===== src/rtl/stage_memory.sv =====
`default_nettype none
// ============================================================================
// Module   : stage_memory
// Purpose  : RISC-V memory stage: req/ack loads/stores, branch redirect, WB reg
// Revision : 1.0
// ============================================================================
module stage_memory (
  input  logic        clk,
  input  logic        reset_n,
  input  logic        mem_valid,
  input  logic [31:0] mem_pc,
  input  logic [31:0] mem_data0,
  input  logic [31:0] mem_data1,
  input  logic        mem_read,
  input  logic        mem_write,
  input  logic        mem_extend,
  input  logic [1:0]  mem_width,
  input  logic        mem_jmp,
  input  logic        mem_br,
  input  logic        mem_br_inv,
  input  logic [4:0]  wb_reg,
  output logic        mem_stall,
  output logic        br_taken,
  output logic [31:0] br_target,
  output logic        dmem_req,
  output logic        dmem_we,
  output logic [31:0] dmem_addr,
  output logic [3:0]  dmem_be,
  output logic [31:0] dmem_wdata,
  input  logic        dmem_ack,
  input  logic [31:0] dmem_rdata,
  output logic        wb_valid,
  output logic [31:0] wb_pc,
  output logic [4:0]  wb_reg_r,
  output logic [31:0] wb_data,
  output logic        mem_misaligned
);

  typedef enum logic [1:0] {
    IDLE = 2'd0,
    BUSY = 2'd1,
    DONE = 2'd2
  } state_t;

  state_t      r_state;
  logic [31:0] r_rdata;

  logic        w_access;
  logic        w_misal;
  logic        w_misal_access;
  logic        w_complete;
  logic [1:0]  w_off;
  logic [3:0]  w_be;
  logic [31:0] w_wdata;
  logic [31:0] w_shifted;
  logic [31:0] w_load_data;

  assign w_off          = mem_data0[1:0];
  assign w_access       = mem_valid & (mem_read | mem_write);
  assign w_misal_access = w_access & w_misal;

  always_comb begin
    w_misal     = 1'b0;
    w_be        = 4'b1111;
    w_wdata     = mem_data1;
    w_load_data = w_shifted;
    case (mem_width)
      2'd0: begin
        w_be        = 4'b0001 << w_off;
        w_wdata     = {4{mem_data1[7:0]}};
        w_load_data = mem_extend ? {{24{w_shifted[7]}}, w_shifted[7:0]}
                                 : {24'd0, w_shifted[7:0]};
      end
      2'd1: begin
        w_misal     = mem_data0[0];
        w_be        = 4'b0011 << w_off;
        w_wdata     = {2{mem_data1[15:0]}};
        w_load_data = mem_extend ? {{16{w_shifted[15]}}, w_shifted[15:0]}
                                 : {16'd0, w_shifted[15:0]};
      end
      default: begin
        w_misal = |mem_data0[1:0];
      end
    endcase
  end

  // Execute holds the instruction through DONE, so the lane offset is still valid here.
  assign w_shifted  = r_rdata >> {w_off, 3'b000};

  assign mem_stall  = w_access & ~w_misal & (r_state != DONE);
  assign w_complete = mem_valid & ~mem_stall;
  assign br_taken   = w_complete & (mem_jmp | (mem_br & (mem_data0[0] ^ mem_br_inv)));
  assign br_target  = {mem_data1[31:1], 1'b0};

  always_ff @(posedge clk) begin
    if (!reset_n) begin
      r_state        <= IDLE;
      r_rdata        <= 32'd0;
      dmem_req       <= 1'b0;
      dmem_we        <= 1'b0;
      dmem_addr      <= 32'd0;
      dmem_be        <= 4'd0;
      dmem_wdata     <= 32'd0;
      wb_valid       <= 1'b0;
      wb_pc          <= 32'd0;
      wb_reg_r       <= 5'd0;
      wb_data        <= 32'd0;
      mem_misaligned <= 1'b0;
    end else begin
      mem_misaligned <= w_misal_access;
      wb_valid       <= w_complete & ~w_misal_access;
      if (w_complete) begin
        wb_pc    <= mem_pc;
        wb_reg_r <= wb_reg;
        wb_data  <= (w_access & mem_read) ? w_load_data : mem_data0;
      end
      case (r_state)
        IDLE: begin
          if (w_access & ~w_misal) begin
            dmem_req   <= 1'b1;
            dmem_we    <= mem_write;
            dmem_addr  <= {mem_data0[31:2], 2'b00};
            dmem_be    <= w_be;
            dmem_wdata <= w_wdata;
            r_state    <= BUSY;
          end
        end
        BUSY: begin
          if (dmem_ack) begin
            dmem_req <= 1'b0;
            r_rdata  <= dmem_rdata;
            r_state  <= DONE;
          end
        end
        DONE:    r_state <= IDLE;
        default: r_state <= IDLE;
      endcase
    end
  end

endmodule
`default_nettype wire


===== config.mk =====
export PLATFORM = asap7
export DESIGN_NAME = stage_memory
export DESIGN_NICKNAME = d
export VERILOG_FILES = /design/src/rtl/stage_memory.sv
export SDC_FILE = /design/constraint.sdc
export NUM_CORES = 1
export LEC_CHECK = 0
export BUFFER_PORTS_ARGS = -buffer_cell BUFx2_ASAP7_75t_R
export CAP_MARGIN = 20
export CORE_ASPECT_RATIO = 0.7
export CORE_MARGIN = 1.2
export CORE_UTILIZATION = 45
export CORNER = WC
export DETAILED_ROUTE_END_ITERATION = 7
export PLACE_DENSITY = 0.72
export SYNTH_ARGS = -nofsm -noshare
export SYNTH_HDL_FRONTEND = slang
export SYNTH_SLANG_ARGS = --single-unit

===== constraint.sdc =====
# times in ps, capacitances in fF
create_clock -name clk -period 930 [get_ports clk]
set_input_delay 139.5 -clock clk [delete_from_list [all_inputs] [get_ports clk]]
set_output_delay 139.5 -clock clk [all_outputs]
set_load 0.5 [all_outputs]

Word-level counts from Yosys, hierarchy flattened:

Index checks and enable logic that the tools add are counted.
Widths: inputs -> output; s select.

* word-level logic and storage cells: 56
* bits in read-only memories: 0
* RAM bits: 0
* memories: 0
* output and inout bits: 175
* register bits after elaboration: 173
* bits of input ports: 145
* latch bits: 0

* magnitude comparators: 0
* shift operators: 3
* equal/unequal tests: 5
* reduce and logical (&&, ||, !) cells: 8
* multipliers: 0
* bitwise operators: 15
* divide/modulo/power cells: 0
* muxes and demuxes: 13
* add/subtract/negate cells: 0

Operator list (count)
* $pmux 32 s2: 2
* $mux 32: 3
* $shr 32x5->32: 1
* $and 1x1->1: 9
* $pmux 4 s2: 1
* $ne 2x2->1 const B: 3
* $reduce_and 2->1: 3
* $eq 2x1->1 const B: 2
* $logic_not 2->1: 2
* $mux 2: 2
* $pmux 1 s2: 2
* $pmux 2 s2: 1
* $shl 1x2->4 const A: 1
* $shl 2x2->4 const A: 1
* $not 1->1: 3
* $reduce_and 3->1: 1
* $mux 1: 2
* $or 1x1->1: 2
* $reduce_bool 2->1: 1
* $reduce_or 2->1: 1
* $xor 1x1->1: 1

Longest topological paths before layout:

Gate-level depths: netlist of run 1.

* word-level depth: 8
* gate-level depth with buffers: 9
* depth with buffers taken out: 6

Worst setup path after synthesis of run 1:

Ideal clock, no wire load.

* kind: input to output
* start: in mem_width[1]
* end: out br_taken
* buffers on the path: 3
* arrival: 414.8 ps
* data required time: 790.5 ps
* setup slack: 375.7 ps
* stages: 7
* path through: BUFx6f -> OR2x2 -> AO22x1 -> OR3x1 -> BUFx3 -> BUFx3 -> AND3x1

* longest elaborated chain between the ends: 8
* elaborated cells between the ends (all ways): 9
* classes of those cells: eq/ne: 1; mux: 1; bitwise: 6; reduce/logical: 1

RTL lines
* start, declared: RTL line 17 `input logic [1:0] mem_width,`
* $eq 2x1->1 / $logic_not 2->1 (equally long branches): RTL line 67 `case (mem_width)`
* $pmux 1 s2 (*): RTL line 67
* $not 1->1 (*): RTL line 90 `assign mem_stall = w_access & ~w_misal & (r_state != DONE);`
* $and 1x1->1 (*) (2 in a row): RTL line 90
* $not 1->1 (*): RTL line 91 `assign w_complete = mem_valid & ~mem_stall;`
* $and 1x1->1 (*): RTL line 91
* $and 1x1->1 (*): RTL line 92 `assign br_taken = w_complete & (mem_jmp | (mem_br & (mem_data0[0] ^ mem_br_inv)));`
* end, declared: RTL line 23 `output logic br_taken,`

Every way passes the cells marked *; elsewhere a longest branch is shown, timed or not.

Worst setup path after layout of run 1:

Same ends and word-level chain as after synthesis.

==> results of run 1 <==
## Yosys cell counts (8+ instances only)
cell type and instances:
AO221x1 16, AO32x1 17, DFFHQNx1 173, BUFx3 27, OA211x2 166, AO21x1 91
INVx1 149, AND2x2 43, NAND2x1 125, AND3x1 8, OA21x2 22, BUFx2 246
NOR2x1 10
## state kept, by name, indices dropped and copies added, names as in the netlist
register	cells
dmem_we	1
dmem_addr	30
wb_data	32
wb_reg_r	5
mem_misaligned	1
dmem_be	4
dmem_req	1
wb_pc	32
r_rdata	32
r_state	2
dmem_wdata	32
wb_valid	1
## final cells by class
class | instances | area share
Inverter | 150 | 0.0451
Clock buffer | 19 | 0.0291
Tie cell | 3 | 0.000899
Clock inverter | 13 | 0.0168
Multi-Input combinational cell | 535 | 0.377
Timing Repair Buffer | 326 | 0.164
Tap cell | 104 | 0.0208
Sequential cell | 173 | 0.346
## through the flow
| step | hold slack [ps] | utilization |
|---|---|---|
| 6_report | 55.5 | 0.506 |
| 3_5_place_dp | 87.6 | 0.483 |
| 3_3_place_gp | 86.1 | 0.483 |
| 4_1_cts | 48.2 | 0.506 |
| 2_1_floorplan | 82.5 | - |
| 5_1_grt | 43.9 | 0.506 |
## how the worst max path moves through the flow
stage	end	slack, ps	cells past startpoint
floorplan	br_taken	376	7
global placement	wb_data[3]	219	7
detailed placement	wb_pc[20]	219	7
CTS	br_taken	220	7
global route	br_taken	194	7
finish	br_taken	206	7
## layer usage
| metal | vias up | part of all wire | GRT usage |
|---|---|---|---|
| M2 | 5167 | 0.39 | 0.247 |
| M5 | 0 | 0.060 | 0.0433 |
| M7 | - | 0 | 0 |
| M6 | 0 | 0 | 0 |
| M1 | 3747 | - | - |
| M4 | 199 | 0.15 | 0.0525 |
| M3 | 800 | 0.40 | 0.166 |
## critical path, delay by kind of cell
kind	cells	cell delay (ps)
AND/OR/NAND/NOR	2	100
AO/OA/AOI/OAI	1	75
buffers and inverters	4	237
## cells by family (layout without fill, tap and decap cells)
family	Yosys count	after routing	share of synthesized area
buf+inv	429	508	0.208
flops	173	173	0.379
other cells	1	3	0.000328
compound gates	334	334	0.279
xor+xnor	2	2	0.00241
simple gates	199	199	0.132
## power by group
part | internal, mW | leakage (nW) | switching (mW) | total [mW]
Clock | 0.0839 | 113 | 0.0755 | 0.160
Combinational | 0.0467 | 1230 | 0.0381 | 0.0860
Sequential | 0.190 | 470 | 0.00663 | 0.197
==> key figures, run 1 <==
Clock network
  • Clk Latency, worst-skew pair: 130 ps
  • TritonCTS Sinks: 173
  • TritonCTS Buffers: 17
  • CTS H-tree depth: 4
  • Post-CTS setup buffers: 0
  • CTS tree: built
  • CTS clk-pin slew, worst paths: 27 ps
  • Max clock buf depth: 2
  • Clk root buf: BUFx4
  • Post-CTS sizing: 0
  • Hold-fix buffers, CTS: 0

Hold path
  • Worst Hold Path EP: r_state[0]
  • Hold Path Depth: 3
  • Hold Path Class: input port to flop
  • Hold Startpoint: dmem_ack

Synthesis
  • Sequential share of the synthesized area: 0.379
  • Post-Syn Instances: 1,138
  • Synth top area cells: DFFHQNx1 (38%), OA211x2 (15%), BUFx2 (13%)
  • Distinct cell type count after synthesis: 31
  • Avg Inst Size Synth: between 0.1 and 0.15 µm²
  • Async S/R FF share, synth: 0
  • Post-Syn Area: 133 µm²
  • Share of the synthesized area in the top cell type: 0.379
  • Synthesized flop and latch total: 173
  • Main synth FF type: DFFHQNx1
  • Ys Warns: 1
  • Post-synth top area cell: DFFHQNx1

Power
  • Power Dens Cells: between 3000 and 4000 nW/µm²
  • Leak: 1810 nW
  • VDD IR max: roughly 1.5 mV
  • Tot Pwr: roughly 0.44 mW

Detailed routing
  • ANT nets after route: 0
  • Routed WL per cell: 2.55 µm
  • DR vias: 9,913
  • Wire length on M4: 511 µm
  • Vias/cell: between 7 and 8
  • M2 wire length: 1310 µm
  • Routed length on M3: about 1300 µm
  • Total routed wirelength: ~3400 µm
  • Drc violations: 0
  • Initial DRC count: 346
  • DR pass1 iterations: 4

Timing
  • Setup WS post-layout: between 200 and 250 ps
  • Final min period: 724 ps
  • Slew Limit Headroom: 0.0875
  • Max frequency: 1.38 GHz
  • Final Skew: about 9.5 ps
  • Endpoints failing setup: 0
  • Endpoints failing hold: 0
  • Slew Viols, Final: 0
  • Post-route setup TNS: 0 ps
  • RSZ-0062 raised after global routing: false
  • Final worst path period share: 0.778
  • Worst Tran Pin Value: 292 ps

Worst setup path
  • Reg2reg path depth: 6
  • Critical path class: input port to primary output
  • Crit. End Element: primary output
  • Critical path's most frequent cell: BUFx2
  • RR Startpoint: r_state[1]
  • Setup crit start kind: input port
  • CP Launch Point: mem_width[1]
  • Crit path max fanout: 47
  • CP required: just under 800 ps
  • Worst path cell trace: BUFx2, BUFx2, AO22x1, OR3x1, BUFx3, AND3x1, BUFx2
  • Worst reg2reg endpoint: wb_data[2]
  • Reg-to-reg setup timing slack: 406 ps
  • Largest stage delay, worst path: 96 ps
  • Slowest stage cell, crit path: BUFx2
  • CP Data Arrival Time: 584 ps

Placement
  • Final Wtd Congestion: 0.560
  • Dpl cell area: 139 µm²
  • Pre-CTS setup slack: between 200 and 250 ps
  • Port buffer count: 316
  • Placed cells: 1,291
  • HPWL Detailed: 2530 µm

Global route
  • Grt ovf: 0
  • Vias in the first global route: 8,756
  • First-pass GRT wire length: a little under 5000 µm
  • Largest net degree at the start of global routing: 141
  • All-Layer GR Usage: 0.102

Final layout
  • Share of cells above drive strength 1: 0.495
  • Layout Cells excl Fill: 1,323
  • Post-Layout Inst Area: 146 µm²
  • Area of the multi-input gates: ~55 µm²
  • Register Area: 50.4 µm²
  • Most frequent cells in the layout: BUFx2 (320), DFFHQNx1 (173), OA211x2 (166)
  • Commonest non-fill, non-tap cell in the layout: BUFx2
  • Layout area overhead: 9.53%
  • Fillcell total: 1,516
  • Nets: 1,351
  • Number of diodes: 0

Floorplanning
  • Core area: 288 µm²
  • Die Ht: 16.8 µm
  • Ports: 320
  • Full die area: 386 µm²
  • Starting Density: 0.462
  • Die width: 23.0 µm
  • Placement Rows: 52

Flow run
  • Max_cap viols: 0

Run status
  • Result of the run: finished, final reports clean
No activity file was read; power rests on OpenSTA's default activity.
==> run 2: changes to the inputs <==
==> constraint.sdc (replaced) <==
# times in ps, capacitances in fF
create_clock -name clk -period 700 [get_ports clk]
set_input_delay 105 -clock clk [delete_from_list [all_inputs] [get_ports clk]]
set_output_delay 105 -clock clk [all_outputs]
set_load 0.5 [all_outputs]
==> key figures, run 2 (synthesis results as in run 1) <==
Worst setup path
  • Crit path max fanout: 43
  • Buffers & Inverters on Critical Path: 4
  • Critical path's most frequent cell: BUFx2
  • Largest stage delay, worst path: 101 ps
  • CP Launch Point: mem_width[0]
  • Crit. End Element: primary output
  • RR Startpoint: r_state[0]
  • Stages on the worst setup path: 7
  • Setup crit start kind: input port
  • Reg2reg path depth: 6
  • Worst path cell trace: BUFx2, OR2x2, AO22x1, OR3x1, BUFx3, INVx1, BUFx2
  • Slowest stage cell, crit path: BUFx3
  • Critical path class: input port to primary output
  • CP required: 595 ps
  • Crit-path leading delay family: buffers and inverters
  • CP Data Arrival Time: 533 ps

Clock network
  • Post-CTS sizing: 0
  • CTS H-tree depth: 4
  • Hold-fix buffers, CTS: 0
  • Clk root buf: BUFx4
  • Clk Latency, worst-skew pair: 128 ps
  • Max clock buf depth: 2
  • CTS tree: built
  • TritonCTS Buffers: 17
  • CTS clk-pin slew, worst paths: 26 ps
  • Post-CTS setup buffers: 0
  • TritonCTS Sinks: 173

Timing
  • Final min period: roughly 640 ps
  • Max frequency: about 1.6 GHz
  • Endpoints failing hold: 0
  • Post-route setup TNS: 0 ps
  • Worst Tran Pin Value: 286 ps
  • RSZ-0062 raised after global routing: false
  • Final Skew: 9.53 ps
  • Endpoints failing setup: 0
  • Setup WS post-layout: 62.0 ps
  • Final worst path period share: 0.911
  • Slew Limit Headroom: 0.108
  • Slew Viols, Final: 0

Final layout
  • Layout area overhead: 9.61%
  • Share of cells above drive strength 1: 0.497
  • Most frequent cells in the layout: BUFx2 (324), DFFHQNx1 (173), OA211x2 (166)
  • Layout Cells excl Fill: 1,328
  • Post-Layout Inst Area: 146 µm²
  • Commonest non-fill, non-tap cell in the layout: BUFx2
  • Number of diodes: 0
  • Fillcell total: around 1,500
  • Nets: 1,356

Power
  • Switching power: approximately 0.15 mW
  • Switch share: 0.250
  • Clock Power Share: 0.382
  • Cell internal pwr: roughly 0.46 mW
  • Tot Pwr: 0.610 mW
  • VDD IR max: around 1.9 mV
  • Power Dens Cells: 4180 nW/µm²
  • Power share of the combinational group: 0.188
  • Sequential power share: 0.430
  • Leak: 1840 nW

Detailed routing
  • Total routed wirelength: 3390 µm
  • M2 wire length: 1340 µm
  • Routed length on M3: 1330 µm
  • DR pass1 iterations: 4
  • DR vias: 10,038
  • Wire length on M4: 511 µm
  • Drc violations: 0
  • Vias/cell: 7.56
  • ANT nets after route: 0
  • Initial DRC count: ~280
  • Routed WL per cell: approximately 2.6 µm

Global route
  • Grt ovf: 0
  • First-pass GRT wire length: 4990 µm
  • Largest net degree at the start of global routing: 130
  • All-Layer GR Usage: 0.103
  • Vias in the first global route: 8,871

Placement
  • Port buffer count: 316
  • HPWL Detailed: 2540 µm
  • Dpl cell area: 140 µm²
  • Final Wtd Congestion: 0.566
  • Pre-CTS setup slack: between 60 and 70 ps
  • Placed cells: around 1,300

Floorplanning
  • Core area: 288 µm²
  • Placement Rows: 52
  • Ports: 320
  • Die width: 23.0 µm
  • Starting Density: 0.462
  • Die Ht: 16.8 µm
  • Full die area: a little under 400 µm²

Hold path
  • Hold Path Depth: 3
  • Hold Path Class: input port to flop
  • Hold Startpoint: dmem_ack

Flow run
  • Max_cap viols: 0

Run status
  • Result of the run: finished, final reports clean
## run 2: cell types whose count changed in the layout (fill, tap and decap cells not counted), sizes merged
cell	before	now
INV	158	157
BUF	345	356
CKINVDC	5	0
## run 2: layout make-up
class                      instances  area (µm²)  area share
tie                                3       0.131    0.000899
multi-input combinational        535        55.0       0.377
inverter                         150        6.58      0.0450
clock buffer                      25        5.72      0.0391
tap                              104        3.03      0.0208
clock inverter                     7       0.656     0.00449
sequential                       173        50.4       0.346
timing repair buffer             331        24.4       0.167
## run 2: metrics by stage
step           hold WS, ps   util
2_1_floorplan         82.5      -
3_3_place_gp          85.8  0.485
3_5_place_dp          85.4  0.485
4_1_cts               17.0  0.507
5_1_grt               12.2  0.507
6_report              18.3  0.507
## run 2: power groups by stage
stage | clock (mW) | sequential [mW] | combinational (mW)
finish | 0.233 | 0.262 | 0.115
global route | 0.242 | 0.263 | 0.121
CTS | 0.235 | 0.262 | 0.115
detailed placement | 0 | 0.270 | 0.114
global placement | 0 | 0.270 | 0.114
floorplan | 0 | 0.269 | 0.0944
## run 2: final timing paths
kind / endpoint / slack (ps)
setup / recovery: mem_stall / 62
hold / removal: r_state[0] / 18
setup reg to reg: wb_data[13] / 231
hold reg to reg: wb_data[1] / 85
## run 2: worst min-delay path, cell delays in order
cell and delay [ps]:
BUFx2 23, OR3x1 26, AOI21x1 13
## run 2: metal layers
metal  part of all wire  global-route usage  up-vias
M1                    -                   -     3757
M2                 0.39               0.254     5231
M3                 0.39               0.164      842
M4                 0.15              0.0524      202
M5                0.062              0.0400        4
M6                    0                   0        2
M7                    0                   0        -
==> run 3: changes to the inputs <==
--- a/config.mk
+++ b/config.mk
@@ -9,10 +9,10 @@
 export CAP_MARGIN = 20
 export CORE_ASPECT_RATIO = 0.7
 export CORE_MARGIN = 1.2
-export CORE_UTILIZATION = 45
+export CORE_UTILIZATION = 53
 export CORNER = WC
 export DETAILED_ROUTE_END_ITERATION = 7
-export PLACE_DENSITY = 0.72
+export PLACE_DENSITY = 0.82
 export SYNTH_ARGS = -nofsm -noshare
 export SYNTH_HDL_FRONTEND = slang
 export SYNTH_SLANG_ARGS = --single-unit
==> key figures, run 3 (synthesis results as in run 1) <==
Run status
  • Result of the run: finished, final reports clean

Power
  • Clock Power Share: 0.398
  • Sequential power share: 0.420
  • Cell internal pwr: 0.473 mW
  • Power share of the combinational group: 0.182
  • VDD IR max: 1.85 mV
  • Leak: roughly 1900 nW
  • Power Dens Cells: 4270 nW/µm²
  • Switch share: 0.241
  • Switching power: 0.151 mW

Timing
  • Final worst path period share: 0.906
  • Post-route setup TNS: 0 ps
  • Final Skew: 8.95 ps
  • Final Hold Slack: 19.2 ps
  • Slew Viols, Final: 0
  • RSZ-0062 raised after global routing: false
  • Final min period: 634 ps
  • Max frequency: 1.58 GHz
  • Slew Limit Headroom: 0.111
  • Endpoints failing hold: 0
  • Endpoints failing setup: 0
  • Worst Tran Pin Value: 284 ps

Worst setup path
  • Crit. End Element: primary output
  • Crit path max fanout: 45
  • CP required: 595 ps
  • Setup crit start kind: input port
  • CP Data Arrival Time: 529 ps
  • Critical path class: input port to primary output

Final layout
  • Number of diodes: 0
  • Fillcell total: about 1,300
  • Most frequent cells in the layout: BUFx2 (321), DFFHQNx1 (173), OA211x2 (166)
  • Post-Layout Inst Area: 146 µm²
  • Layout Cells excl Fill: 1,318
  • Layout area overhead: 9.97%
  • Register Area: 50.4 µm²
  • Nets: ~1,400
  • Share of cells above drive strength 1: 0.496
  • Commonest non-fill, non-tap cell in the layout: BUFx2
  • Area of the multi-input gates: 55.0 µm²

Global route
  • Largest net degree at the start of global routing: 134
  • Most used routing layer: M2
  • First-pass GRT wire length: 4760 µm
  • Vias in the first global route: 8,686
  • M2 GRT Util: 0.275
  • All-Layer GR Usage: 0.113
  • M4 GRT Util: 0.0575
  • M3 global-route usage: 0.183
  • Grt ovf: 0

Detailed routing
  • Routed WL per cell: 2.44 µm
  • Total routed wirelength: approximately 3200 µm
  • Vias/cell: 7.51
  • DR vias: 9,893
  • Drc violations: 0
  • ANT nets after route: 0
  • DR pass1 iterations: 4
  • Initial DRC count: about 420

Clock network
  • Clk Latency, worst-skew pair: about 130 ps
  • CTS tree: built
  • Post-CTS setup buffers: 0
  • TritonCTS Buffers: 17
  • CTS H-tree depth: 4
  • TritonCTS Sinks: 173
  • Max clock buf depth: 2
  • Post-CTS sizing: 0
  • Clk root buf: BUFx4
  • CTS clk-pin slew, worst paths: 25 ps
  • Hold-fix buffers, CTS: 0

Flow run
  • Max_cap viols: 0

Floorplanning
  • Die Ht: about 16 µm
  • Die width: 21.3 µm
  • Ports: 320
  • Starting Density: 0.544
  • Placement Rows: between 40 and 50
  • Core area: 245 µm²
  • Full die area: 334 µm²

Placement
  • Port buffer count: 316
  • HPWL Detailed: 2380 µm
  • Final Wtd Congestion: 0.585
  • Dpl cell area: 139 µm²
  • Placed cells: between 1,000 and 1,500

Hold path
  • Hold Path Class: input port to flop
run 3: power by group through the flow:
| stage | clock network (mW) | logic [mW] | registers [mW] |
|---|---|---|---|
| after floorplan | 0 | 0.0944 | 0.269 |
| after global placement | 0 | 0.112 | 0.270 |
| after detailed placement | 0 | 0.113 | 0.270 |
| after CTS | 0.250 | 0.114 | 0.262 |
| after global routing | 0.257 | 0.120 | 0.263 |
| final | 0.249 | 0.114 | 0.262 |
run 3: stage by stage:
| stage | util | total power, mW | setup WS, ps |
|---|---|---|---|
| detailed placement | 0.569 | 0.383 | 78.3 |
| CTS | 0.598 | 0.626 | 76.3 |
| global route | 0.598 | 0.640 | 56.1 |
| floorplan | - | 0.363 | 211 |
| finish | 0.598 | 0.625 | 66.1 |
| global placement | 0.569 | 0.382 | 84.2 |
run 3: final timing paths:
path                      from  slack (ps)     endpoint  cells past startpoint
hold / removal        dmem_ack          19   r_state[0]                      3
setup reg to reg    r_state[0]         245  wb_data[14]                      6
hold reg to reg     wb_data[1]          87   wb_data[1]                      1
setup / recovery  mem_width[0]          66     br_taken                      7
run 3: area by class of cell:
class / instances / area share
Multi-Input combinational cell: 535 / 0.376
Sequential cell: 173 / 0.344
Timing Repair Buffer: 329 / 0.166
Inverter: 150 / 0.0449
Clock buffer: 27 / 0.0441
Tap cell: 96 / 0.0191
Clock inverter: 5 / 0.00468
Tie cell: 3 / 0.000896
run 3: critical path, cell delays in order:
cell and delay, ps:
BUFx2 44, OR2x2 77, AO22x1 51, OR3x1 46, BUFx3 96, AND3x1 63, BUFx2 29
run 3: layer usage:
metal,share of wire,wire (µm)
M3,0.40,1270
M2,0.38,1230
M7,0,0
M5,0.065,208
M6,0,0
M4,0.16,501
